### src/rtl/traffic_intersection.sv
// traffic_intersection
//   Two-approach traffic-light controller. Main approach A and side
//   approach B cycle through green, yellow and all-red clearance phases.
//   B is only served when a side request has been latched; otherwise A's
//   green is extended. Night mode routes through the all-red clearance
//   into a yellow flash on both approaches.
//
// Ports
//   in_clk      clock, rising edge
//   in_rst      asynchronous active-high reset
//   in_srt      start pulse, only acted on in IDLE
//   in_req_b    side-approach request (level or pulse)
//   in_night    night/flash mode request, evaluated at phase ends
//   o_green     green lamps  {B, A}
//   o_yellow    yellow lamps {B, A}
//   o_red       red lamps    {B, A}
//   o_count     cycles remaining in current phase minus one
//   o_req_pend  side request latched and not yet served
//
// All outputs are registered. Lamp values are decoded from the next state
// so that they change on the same edge as the state register.
module traffic_intersection #(
    parameter int CNT_W    = 4,
    parameter int GREEN_T  = 8,
    parameter int YELLOW_T = 3,
    parameter int ALLRED_T = 2,
    parameter int FLASH_T  = 4
) (
    input  logic             in_clk,
    input  logic             in_rst,
    input  logic             in_srt,
    input  logic             in_req_b,
    input  logic             in_night,
    output logic [1:0]       o_green,
    output logic [1:0]       o_yellow,
    output logic [1:0]       o_red,
    output logic [CNT_W-1:0] o_count,
    output logic             o_req_pend
);

    typedef enum logic [2:0] {
        IDLE  = 3'd0,
        A_GRN = 3'd1,
        A_YEL = 3'd2,
        A_CLR = 3'd3,
        B_GRN = 3'd4,
        B_YEL = 3'd5,
        B_CLR = 3'd6,
        FLASH = 3'd7
    } state_t;

    localparam logic [CNT_W-1:0] GREEN_LD  = CNT_W'(GREEN_T - 1);
    localparam logic [CNT_W-1:0] YELLOW_LD = CNT_W'(YELLOW_T - 1);
    localparam logic [CNT_W-1:0] ALLRED_LD = CNT_W'(ALLRED_T - 1);
    localparam logic [CNT_W-1:0] FLASH_LD  = CNT_W'(FLASH_T - 1);

    state_t           state_q, state_d;
    logic [CNT_W-1:0] count_q, count_d;
    logic             req_q, req_d;
    logic             flash_on_q, flash_on_d;
    logic [1:0]       green_q, green_d;
    logic [1:0]       yellow_q, yellow_d;
    logic [1:0]       red_q, red_d;

    always_comb begin
        state_d    = state_q;
        count_d    = count_q;
        req_d      = req_q;
        flash_on_d = flash_on_q;

        // Requests are only collected while A owns the intersection.
        if (in_req_b && (state_q == IDLE || state_q == A_GRN ||
                         state_q == A_YEL || state_q == A_CLR)) begin
            req_d = 1'b1;
        end

        if (state_q == IDLE) begin
            count_d = '0;
            if (in_srt) begin
                state_d = A_GRN;
                count_d = GREEN_LD;
            end
        end else if (count_q != '0) begin
            count_d = count_q - CNT_W'(1);
        end else begin
            // Phase end: every branch reloads the counter for the phase entered.
            case (state_q)
                A_GRN: begin
                    if (in_night || req_q) begin
                        state_d = A_YEL;
                        count_d = YELLOW_LD;
                    end else begin
                        count_d = GREEN_LD;
                    end
                end
                A_YEL: begin
                    state_d = A_CLR;
                    count_d = ALLRED_LD;
                end
                A_CLR, B_CLR: begin
                    if (in_night) begin
                        state_d    = FLASH;
                        count_d    = FLASH_LD;
                        flash_on_d = 1'b1;
                    end else if (state_q == A_CLR) begin
                        state_d = B_GRN;
                        count_d = GREEN_LD;
                    end else begin
                        state_d = A_GRN;
                        count_d = GREEN_LD;
                    end
                end
                B_GRN: begin
                    state_d = B_YEL;
                    count_d = YELLOW_LD;
                end
                B_YEL: begin
                    state_d = B_CLR;
                    count_d = ALLRED_LD;
                end
                FLASH: begin
                    flash_on_d = ~flash_on_q;
                    if (!in_night) begin
                        state_d = B_CLR;
                        count_d = ALLRED_LD;
                    end else begin
                        count_d = FLASH_LD;
                    end
                end
                default: begin
                    state_d = IDLE;
                    count_d = '0;
                end
            endcase
        end

        // Serving B consumes the request; this wins over a same-edge set.
        if (state_d == B_GRN && state_q != B_GRN) begin
            req_d = 1'b0;
        end

        green_d  = 2'b00;
        yellow_d = 2'b00;
        red_d    = 2'b11;
        case (state_d)
            A_GRN: begin
                green_d = 2'b01;
                red_d   = 2'b10;
            end
            A_YEL: begin
                yellow_d = 2'b01;
                red_d    = 2'b10;
            end
            B_GRN: begin
                green_d = 2'b10;
                red_d   = 2'b01;
            end
            B_YEL: begin
                yellow_d = 2'b10;
                red_d    = 2'b01;
            end
            FLASH: begin
                red_d    = 2'b00;
                yellow_d = flash_on_d ? 2'b11 : 2'b00;
            end
            default: begin
                red_d = 2'b11;
            end
        endcase
    end

    always_ff @(posedge in_clk or posedge in_rst) begin
        if (in_rst) begin
            state_q    <= IDLE;
            count_q    <= '0;
            req_q      <= 1'b0;
            flash_on_q <= 1'b0;
            green_q    <= 2'b00;
            yellow_q   <= 2'b00;
            red_q      <= 2'b11;
        end else begin
            state_q    <= state_d;
            count_q    <= count_d;
            req_q      <= req_d;
            flash_on_q <= flash_on_d;
            green_q    <= green_d;
            yellow_q   <= yellow_d;
            red_q      <= red_d;
        end
    end

    assign o_green    = green_q;
    assign o_yellow   = yellow_q;
    assign o_red      = red_q;
    assign o_count    = count_q;
    assign o_req_pend = req_q;

endmodule

### config.mk
export PLATFORM = asap7
export DESIGN_NAME = traffic_intersection
export DESIGN_NICKNAME = d
export VERILOG_FILES = /design/src/rtl/traffic_intersection.sv
export SDC_FILE = /design/constraint.sdc
export NUM_CORES = 1
export LEC_CHECK = 0
export ABC_AREA = 1
export BUFFER_PORTS_ARGS = -buffer_cell BUFx2_ASAP7_75t_R
export CAP_MARGIN = 10
export CORE_AREA = 0.5 0.5 6.1 6.3
export CORNER = BC
export CTS_BUF_LIST = BUFx8_ASAP7_75t_R BUFx16f_ASAP7_75t_R
export DETAILED_ROUTE_END_ITERATION = 10
export DIE_AREA = 0 0 6.6 6.8
export PLACE_DENSITY = 0.84
export SLEW_MARGIN = 20
export SYNTH_ARGS = -nofsm -noshare
export SYNTH_HDL_FRONTEND = slang
export SYNTH_SLANG_ARGS = --single-unit
### constraint.sdc
# times in ps, capacitances in fF
create_clock -name in_clk -period 160 [get_ports in_clk]
set_input_delay 8 -clock in_clk [delete_from_list [all_inputs] [get_ports in_clk]]
set_output_delay 8 -clock in_clk [all_outputs]
set_load 0.5 [all_outputs]
==> results by group, run 1 <==
Critical path
  • Critical Path Start Type: register
  • R2R depth: 8
  • FF-to-FF Start: state_q[0]
  • Crit path launch: state_q[0]
  • R2R Setup Slk: -19 ps
  • Critical path data arrival time: 198 ps
  • Required @ worst endpoint: 179 ps
  • Critical Path Sink: o_req_pend
  • Critical path peak fanout: 6
  • Critical path class: register to register
  • Kind of end point of the critical path: register
  • FF-to-FF End: o_req_pend

Route
  • Antenna viol nets, final: 0
  • First-pass iteration count of the detailed router: 3
  • Drt total wl: 277 µm
  • Vias: 1147
  • DR DRC count: 0
  • DR WL/cell: 1.23 µm
  • Iter 0 DRT Violations: 12
  • Vias per cell: 5.10

Final layout
  • Layout Cell Area excl Fill: 21.9 µm²
  • Nets: 189
  • Fraction of final layout cells sized beyond drive strength 1: 0.454
  • Post-route insts no fill: 225
  • Final core area utilization: 0.701
  • Area growth syn-to-layout: 45.0%
  • Ant. Diodes: 0

Floorplanning
  • Die width: 6.60 µm
  • Initial Util: 0.483
  • DIE AREA: 44.9 µm²
  • Cell Rows: 21
  • Core area: 31.2 µm²
  • Chip height: 6.80 µm
  • IO Pins: 16

Placed design
  • Pre-CTS WS: -20.1 ps
  • GP Congestion: 0.473
  • Port Buffer Count: 15
  • Placed Area: 20.2 µm²
  • Placed Cells: 208
  • DP HPWL: 223 µm

GRT
  • Largest net degree at the start of global routing: 16
  • Vias in the first global route: 1145
  • Total grt overflow: 0
  • First-pass GRT wire length: 476 µm
  • Tot GR Track Use: 0.0863

Logic synthesis
  • Asr flop ratio synth: 1.00
  • Mapped Cells: 113
  • Number of synthesized register bits: 15
  • Post-Synthesis Cell Area: 15.1 µm²
  • Top cell type's share of synthesized area: 0.377
  • Synth top area cells: DFFASRHQNx1 (38%), AOI21x1 (7.7%), NAND2x1 (7.0%)
  • Ys Warns: 1
  • Cell taking the most area after synthesis: DFFASRHQNx1
  • Count leader, synth: INVx1
  • Seq/Total Area, Yosys: 0.377
  • Most frequent cells after synthesis: INVx1 (17), DFFASRHQNx1 (15), NAND2x1 (12), NOR2x1 (12), AOI21x1 (10)
  • Syn Area/Cell: 0.134 µm²
  • Synth Flop Type: DFFASRHQNx1
  • Synth cell types: 22

STA
  • Max Slew Vio Count: 0
  • Final period util: 1.12
  • Tightest Pin Transition: 101 ps
  • Worst hold slack: 2.79 ps
  • Post-Route Skew: 0.843 ps
  • Slew HR: 0.684
  • RSZ-0062 raised after global routing: yes
  • Final hold vios: 0
  • PnR worst setup slack: -19.4 ps
  • Tmin final: 179 ps
  • F_max: 5570 MHz
  • Final setup violation count: 11
  • Setup TNS Final: -137 ps

Power
  • Power Density: 68000 mW/mm²
  • Net Sw Power: 0.657 mW
  • Tot Pwr: 1.49 mW
  • Lkg Pwr: 12.1 nW
  • Max VDD drop: 36.1 mV
  • Internal: 0.832 mW
  • Seq pwr share: 0.177
  • Sw Ratio: 0.441
  • Logic pwr share: 0.733
  • Clock share of power: 0.090

CTS
  • Clock sinks: 15
  • Num CTS Buffers: 3
  • Maximum clock path buffer count: 2
  • CTS tree: built
  • Skew-Pair Late Insertion Delay: 33 ps
  • Clk Tree Root Cell: BUFx8
  • Clk slew on worst S/H paths: 10 ps
  • H-tree levels: 1

Job
  • Maxcap violations: 0

Run status
  • Violations in the final reports: negative setup slack
  • Status: finished with violations

Worst hold path
  • Hold Crit Class: input port to register
==> power groups by stage <==
stage | registers [mW] | clock network, mW | logic, mW
after floorplan | 0.263 | 0 | 0.732
after detailed placement | 0.267 | 0 | 0.986
final | 0.264 | 0.134 | 1.09
after CTS | 0.265 | 0.134 | 1.05
after global placement | 0.266 | 0 | 0.969
after global routing | 0.267 | 0.139 | 1.14
==> registers in the layout, indices dropped and copies added, names as in the netlist <==
signal and cells:
o_red 2, o_count 4, o_green 2, o_yellow 2
flash_on_q 1, o_req_pend 1, state_q 3
==> repair_timing <==
action | 4_1_cts | 5_1_grt
setup endpoints to repair | 9 | 11
pin swaps | 4 | 5
hold buffers | 2 | 0
endpoints found under the hold margin | 14 | 0
gates resized for setup | 1 | 0
setup buffers | 7 | 4
cloned | 0 | 0
==> worst max-delay path: stages, from the launching register on <==
cell and delay [ps]:
DFFASRHQNx1 42, BUFx6f 19, XOR2x2 25, NAND2x1 7
OAI21x1 10, AOI21x1 20, NAND2x2 20, NOR2x2 11
AOI21x1 9
==> metal layers <==
layer | routed length, µm | track usage | up-vias
M7 | 0 | 0 | -
M6 | 0 | 0 | 0
M5 | 7 | 0.0232 | 0
M4 | 13 | 0.0162 | 13
M3 | 158 | 0.201 | 31
M2 | 98 | 0.177 | 631
M1 | - | - | 472
==> kinds of logic (layout without fill, tap and decap cells) <==
logic type,count (synthesis),count (layout),share of synthesized area
other,1,15,0.00290
AND/OR/NAND/NOR,43,43,0.293
flip-flops,15,15,0.377
buffers and inverters,26,82,0.112
XOR/XNOR,2,2,0.0213
AO/OA/AOI/OAI,26,26,0.194
==> how the worst min path moves through the flow <==
stage	cells after the start	endpoint	startpoint	slack (ps)
floorplan	2	o_req_pend	in_req_b	11
global placement	3	o_req_pend	in_req_b	23
detailed placement	3	o_req_pend	in_req_b	26
CTS	4	o_req_pend	in_req_b	2
global route	4	o_req_pend	in_req_b	3
finish	4	o_req_pend	in_req_b	3
==> layout make-up <==
type                    count  area, µm²
fillers                   156       9.35
multi-input cells          71       7.79
flip-flops and latches     15       5.69
repair buffers             55       4.71
inverters                  23       1.25
well taps                  42       1.22
tie cells                  15      0.656
clock buffers               3      0.525
clock inverters             1     0.0437
==> layout by cell type, fill, tap and decap left out, drive strengths merged, types with 2 or more instances in the layout <==
| cell type | count |
|---|---|
| AND2 | 4 |
| AND3 | 4 |
| AO21 | 6 |
| AOI21 | 10 |
| BUF | 58 |
| DFFASRHQN | 15 |
| INV | 24 |
| NAND2 | 18 |
| NOR2 | 15 |
| OAI21 | 8 |
| TIEHI | 15 |
| XOR2 | 2 |
No activity file was read; power rests on OpenSTA's default activity.
==> inputs of run 2 (changes only) <==
--- a/config.mk
+++ b/config.mk
@@ -8,12 +8,15 @@
 export ABC_AREA = 1
 export BUFFER_PORTS_ARGS = -buffer_cell BUFx2_ASAP7_75t_R
 export CAP_MARGIN = 10
-export CORE_AREA = 0.5 0.5 6.1 6.3
+export CELL_PAD_IN_SITES_DETAIL_PLACEMENT = 1
+export CELL_PAD_IN_SITES_GLOBAL_PLACEMENT = 2
+export CORE_AREA = 0.5 0.5 7.3 7.5
 export CORNER = BC
 export CTS_BUF_LIST = BUFx8_ASAP7_75t_R BUFx16f_ASAP7_75t_R
 export DETAILED_ROUTE_END_ITERATION = 10
-export DIE_AREA = 0 0 6.6 6.8
-export PLACE_DENSITY = 0.84
+export DIE_AREA = 0 0 7.8 8
+export PLACE_DENSITY = 0.85
+export SKIP_LAST_GASP = 1
 export SLEW_MARGIN = 20
 export SYNTH_ARGS = -nofsm -noshare
 export SYNTH_HDL_FRONTEND = slang
==> results by group, run 2 (synthesis results as in run 1) <==
Run status
  • Status: finished with violations
  • Violations in the final reports: negative hold slack, negative setup slack

Route
  • Vias per cell: 4.90
  • Vias: 1133
  • Drt total wl: 311 µm
  • First-pass iteration count of the detailed router: 3
  • DR DRC count: 0
  • DR WL/cell: 1.35 µm
  • Antenna viol nets, final: 0
  • Iter 0 DRT Violations: 22

Final layout
  • Filler cells: 320
  • Nets: 187
  • Post-route insts no fill: 231
  • Final core area utilization: 0.486
  • Commonest non-fill, non-tap cell in the layout: BUFx3
  • Most frequent cells in the layout: BUFx3 (32), BUFx2 (18), INVx1 (17)
  • Fraction of final layout cells sized beyond drive strength 1: 0.464
  • Largest register FFs: 4
  • Ant. Diodes: 0
  • Multi-input combinational cell area: 7.90 µm²
  • Sequential Area: 5.69 µm²
  • Area growth syn-to-layout: 46.7%

CTS
  • Maximum clock path buffer count: 2
  • Clk slew on worst S/H paths: 11 ps
  • CTS tree: built
  • Clock sinks: 15
  • Clk Tree Root Cell: BUFx8
  • Num CTS Buffers: 3
  • Skew-Pair Late Insertion Delay: 34 ps
  • H-tree levels: 1

Power
  • Tot Pwr: 1.49 mW
  • Power Density: 67200 mW/mm²
  • Max VDD drop: 11.2 mV
  • Lkg Pwr: 12.1 nW

Critical path
  • Critical path peak fanout: 5
  • Critical path class: register to register
  • Critical path data arrival time: 202 ps
  • Kind of end point of the critical path: register
  • Critical Path Start Type: register
  • Required @ worst endpoint: 180 ps

Floorplanning
  • DIE AREA: 62.4 µm²
  • Core area: 45.6 µm²
  • IO Pins: 16
  • Chip height: 8 µm
  • Die width: 7.80 µm
  • Cell Rows: 25
  • Initial Util: 0.331

GRT
  • Largest net degree at the start of global routing: 11
  • Vias in the first global route: 1203
  • Total grt overflow: 0
  • Tot GR Track Use: 0.0713
  • First-pass GRT wire length: 544 µm

Placed design
  • Placed Cells: 217
  • GP Congestion: 0.478
  • Port Buffer Count: 15
  • Pre-CTS WS: -23.5 ps
  • DP HPWL: 254 µm

Worst hold path
  • Hold Crit Class: input port to asynchronous set/reset pin

STA
  • Worst hold slack: -0.0101 ps
  • Final setup violation count: 10
  • Final hold vios: 1
  • Tightest Pin Transition: 69.1 ps
  • Slew HR: 0.784
  • Max Slew Vio Count: 0
  • F_max: 5500 MHz
  • Tmin final: 182 ps
  • RSZ-0062 raised after global routing: yes
  • Post-Route Skew: 1.77 ps
  • Final period util: 1.14
  • PnR worst setup slack: -21.8 ps

Job
  • Maxcap violations: 0
## run 2: layer usage
layer / global-route usage / wire length (µm)
M2: 0.139 / 112
M3: 0.156 / 173
M4: 0.0144 / 12
M5: 0.0340 / 13
M6: 0 / 0
M7: 0 / 0
## run 2: area by class of cell
| type | instances | area share |
|---|---|---|
| clock buffer | 3 | 0.0237 |
| sequential | 15 | 0.257 |
| tap | 50 | 0.0659 |
| multi-input combinational | 71 | 0.357 |
| clock inverter | 1 | 0.00198 |
| tie | 15 | 0.0296 |
| timing repair buffer | 53 | 0.206 |
| inverter | 23 | 0.0593 |
## run 2: timing repair
| item | 4_1_cts | 5_1_grt |
|---|---|---|
| resized for setup | 4 | 2 |
| hold endpoints to repair | 10 | 0 |
| hold buffers | 3 | 0 |
| setup buffers | 7 | 1 |
| endpoints found under the setup margin | 10 | 12 |
| gates cloned | 0 | 0 |
| pin swaps | 15 | 6 |
## run 2: critical path: stages, from the launching register on
cell         delay, ps
DFFASRHQNx1         48
BUFx6f              19
NOR2x1              12
AOI21x1             14
OAI21x1             11
AOI21x1             25
BUFx3               19
AND3x1              17
## run 2: path summary, 6_finish.rpt
check	from	to	slack, ps	depth (start not counted)
setup / recovery	state_q[1]	o_green[0]	-22	7
hold / removal	in_rst	o_req_pend	-0.01	3
setup reg to reg	state_q[1]	o_green[0]	-22	7
hold reg to reg	flash_on_q	flash_on_q	51	2
max in group asynchronous	in_rst	o_count[2]	115	4
min in group in_clk	in_srt	state_q[0]	11	4
## run 2: where the power goes
part | leakage, nW | total [mW] | internal, mW | switching (mW)
sequential | 1.72 | 0.268 | 0.227 | 0.0410
combinational | 9.95 | 1.08 | 0.506 | 0.576
clock | 0.473 | 0.137 | 0.0863 | 0.0503
total | 12.1 | 1.49 | 0.819 | 0.667
## run 2: stage by stage
| stage | instance area (µm²) | setup TNS [ps] |
|---|---|---|
| 3_3_place_gp | 20.6 | -117 |
| 2_1_floorplan | 15.8 | -104 |
| 3_5_place_dp | 20.6 | -134 |
| 6_report | 22.1 | -138 |
| 5_1_grt | 22.1 | -189 |
| 4_1_cts | 22.0 | -136 |
==> inputs of run 3 (changes only) <==
--- a/config.mk
+++ b/config.mk
@@ -6,16 +6,16 @@
 export NUM_CORES = 1
 export LEC_CHECK = 0
 export ABC_AREA = 1
-export BUFFER_PORTS_ARGS = -buffer_cell BUFx2_ASAP7_75t_R
 export CAP_MARGIN = 10
 export CELL_PAD_IN_SITES_DETAIL_PLACEMENT = 1
 export CELL_PAD_IN_SITES_GLOBAL_PLACEMENT = 2
-export CORE_AREA = 0.5 0.5 7.3 7.5
+export CORE_AREA = 0.5 0.5 7.1 7.3
 export CORNER = BC
 export CTS_BUF_LIST = BUFx8_ASAP7_75t_R BUFx16f_ASAP7_75t_R
 export DETAILED_ROUTE_END_ITERATION = 10
-export DIE_AREA = 0 0 7.8 8
-export PLACE_DENSITY = 0.85
+export DIE_AREA = 0 0 7.6 7.8
+export DONT_BUFFER_PORTS = 1
+export PLACE_DENSITY = 0.84
 export SKIP_LAST_GASP = 1
 export SLEW_MARGIN = 20
 export SYNTH_ARGS = -nofsm -noshare
==> results by group, run 3 (synthesis results as in run 1) <==
STA
  • PnR worst setup slack: -23.7 ps
  • Final period util: 1.15
  • Final setup violation count: 11
  • Post-Route Skew: 0.884 ps
  • F_max: 5440 MHz
  • RSZ-0062 raised after global routing: yes
  • Tightest Pin Transition: 48.3 ps
  • Tmin final: 184 ps
  • Slew HR: 0.849
  • Max Slew Vio Count: 0
  • Final hold vios: 0

CTS
  • Maximum clock path buffer count: 2
  • H-tree levels: 1
  • Clk Tree Root Cell: BUFx8
  • Clock sinks: 15
  • Clk slew on worst S/H paths: 10 ps
  • Skew-Pair Late Insertion Delay: 33 ps
  • Num CTS Buffers: 3
  • CTS tree: built

Critical path
  • Buffers plus inverters on the worst setup path: 2
  • Delay-heaviest family, CP: simple AND/OR/NAND/NOR gates
  • CP max stage delay: 49 ps
  • Critical path class: register to register
  • Kind of end point of the critical path: register
  • Critical path peak fanout: 7
  • Critical Path Start Type: register
  • Critical path data arrival time: 203 ps
  • Crit-path most repeated cell: NOR2x2
  • Worst path cell trace: NAND2x2, NOR2x2, INVx4, NOR2x2, NAND2x1, AOI21x1, INVx5, AND3x1
  • Required @ worst endpoint: 180 ps
  • Slowest CP cell: DFFASRHQNx1

Route
  • DR DRC count: 0
  • M3 wire length: 197 µm
  • Vias per cell: 4.97
  • Antenna viol nets, final: 0
  • Wl on M2: 113 µm
  • DR WL/cell: 1.50 µm
  • First-pass iteration count of the detailed router: 2
  • Wire length on M4: 15 µm
  • Iter 0 DRT Violations: 17
  • Vias: 1114
  • Drt total wl: 336 µm

Power
  • Max VDD drop: 10.6 mV
  • Lkg Pwr: 12.1 nW
  • Power Density: 68700 mW/mm²
  • Tot Pwr: 1.50 mW

Final layout
  • Ant. Diodes: 0
  • Fraction of final layout cells sized beyond drive strength 1: 0.437
  • Sequential Area: 5.69 µm²
  • Most frequent cells in the layout: BUFx3 (32), INVx1 (17), DFFASRHQNx1 (15), TIEHIx1 (15), NAND2x1 (12)
  • Largest register FFs: 4
  • Multi-input combinational cell area: 7.96 µm²
  • Filler cells: 322
  • Final core area utilization: 0.496
  • Commonest non-fill, non-tap cell in the layout: BUFx3
  • Area growth syn-to-layout: 44.9%
  • Nets: 180

Floorplanning
  • Cell Rows: 25
  • Core area: 44.1 µm²
  • DIE AREA: 59.3 µm²
  • IO Pins: 16
  • Die width: 7.60 µm
  • Initial Util: 0.342
  • Chip height: 7.80 µm

GRT
  • Tot GR Track Use: 0.0798
  • Vias in the first global route: 1210
  • Largest net degree at the start of global routing: 10
  • Total grt overflow: 0
  • First-pass GRT wire length: 556 µm

Job
  • Maxcap violations: 0

Run status
  • Status: finished with violations
  • Violations in the final reports: negative setup slack

Placed design
  • DP HPWL: 255 µm
  • GP Congestion: 0.479
  • Port Buffer Count: 0

Worst hold path
  • Hold Crit Class: input port to asynchronous set/reset pin
## run 3: path summary, 6_finish.rpt
| path | start | end | slack [ps] | depth (start not counted) |
|---|---|---|---|---|
| setup / recovery | o_count[0] | o_green[0] | -24 | 8 |
| hold / removal | in_rst | state_q[1] | 2 | 4 |
| setup reg to reg | o_count[0] | o_green[0] | -24 | 8 |
| hold reg to reg | flash_on_q | flash_on_q | 65 | 3 |
| max in group asynchronous | in_rst | o_red[0] | 127 | 4 |
| min in group in_clk | in_night | state_q[2] | 12 | 5 |
## run 3: stage by stage
| step | cell area, µm² | cells | setup TNS [ps] | worst slack (ps) | hold slack (ps) |
|---|---|---|---|---|---|
| detailed placement | 19.6 | 203 | -167 | -24.5 | 11.6 |
| CTS | 21.5 | 220 | -171 | -23.4 | 2.03 |
| finish | 21.9 | 224 | -199 | -23.7 | 1.86 |
| global route | 21.9 | 224 | -261 | -29.7 | 2.82 |
| floorplan | 15.8 | 127 | -104 | -19.1 | 10.6 |
| global placement | 19.6 | 203 | -142 | -20.8 | 11.5 |
## run 3: power breakdown
part           leakage (nW)  switching (mW)  internal (mW)
combinational          9.94           0.585          0.514
sequential             1.72          0.0412          0.227
clock                 0.473          0.0491         0.0863
total                  12.1           0.675          0.827
## run 3: final cells by class
type / instances / area share
tap: 50 / 0.0667
clock buffer: 3 / 0.0240
timing repair buffer: 46 / 0.195
inverter: 23 / 0.0587
tie: 15 / 0.0300
sequential: 15 / 0.260
multi-input combinational: 71 / 0.364
clock inverter: 1 / 0.00200
## run 3: worst reg2reg max path, stage delays in order, from the launching register on
cell         delay, ps
DFFASRHQNx1         49
NAND2x2             17
NOR2x2              19
INVx4               11
NOR2x2               8
NAND2x1             11
AOI21x1             20
INVx5               15
AND3x1              21
## run 3: routing by layer
layer | GRT usage | share of wire
M2 | 0.144 | 0.34
M3 | 0.196 | 0.59
M7 | 0 | 0
M4 | 0.0162 | 0.045
M5 | 0.0267 | 0.030
M6 | 0 | 0
## run 3: repair_timing
item	in CTS	in global routing
endpoints found under the hold margin	12	0
gates resized for setup	7	1
pin swaps	15	9
setup endpoints to repair	11	13
hold buffers	8	0
setup buffers	5	4
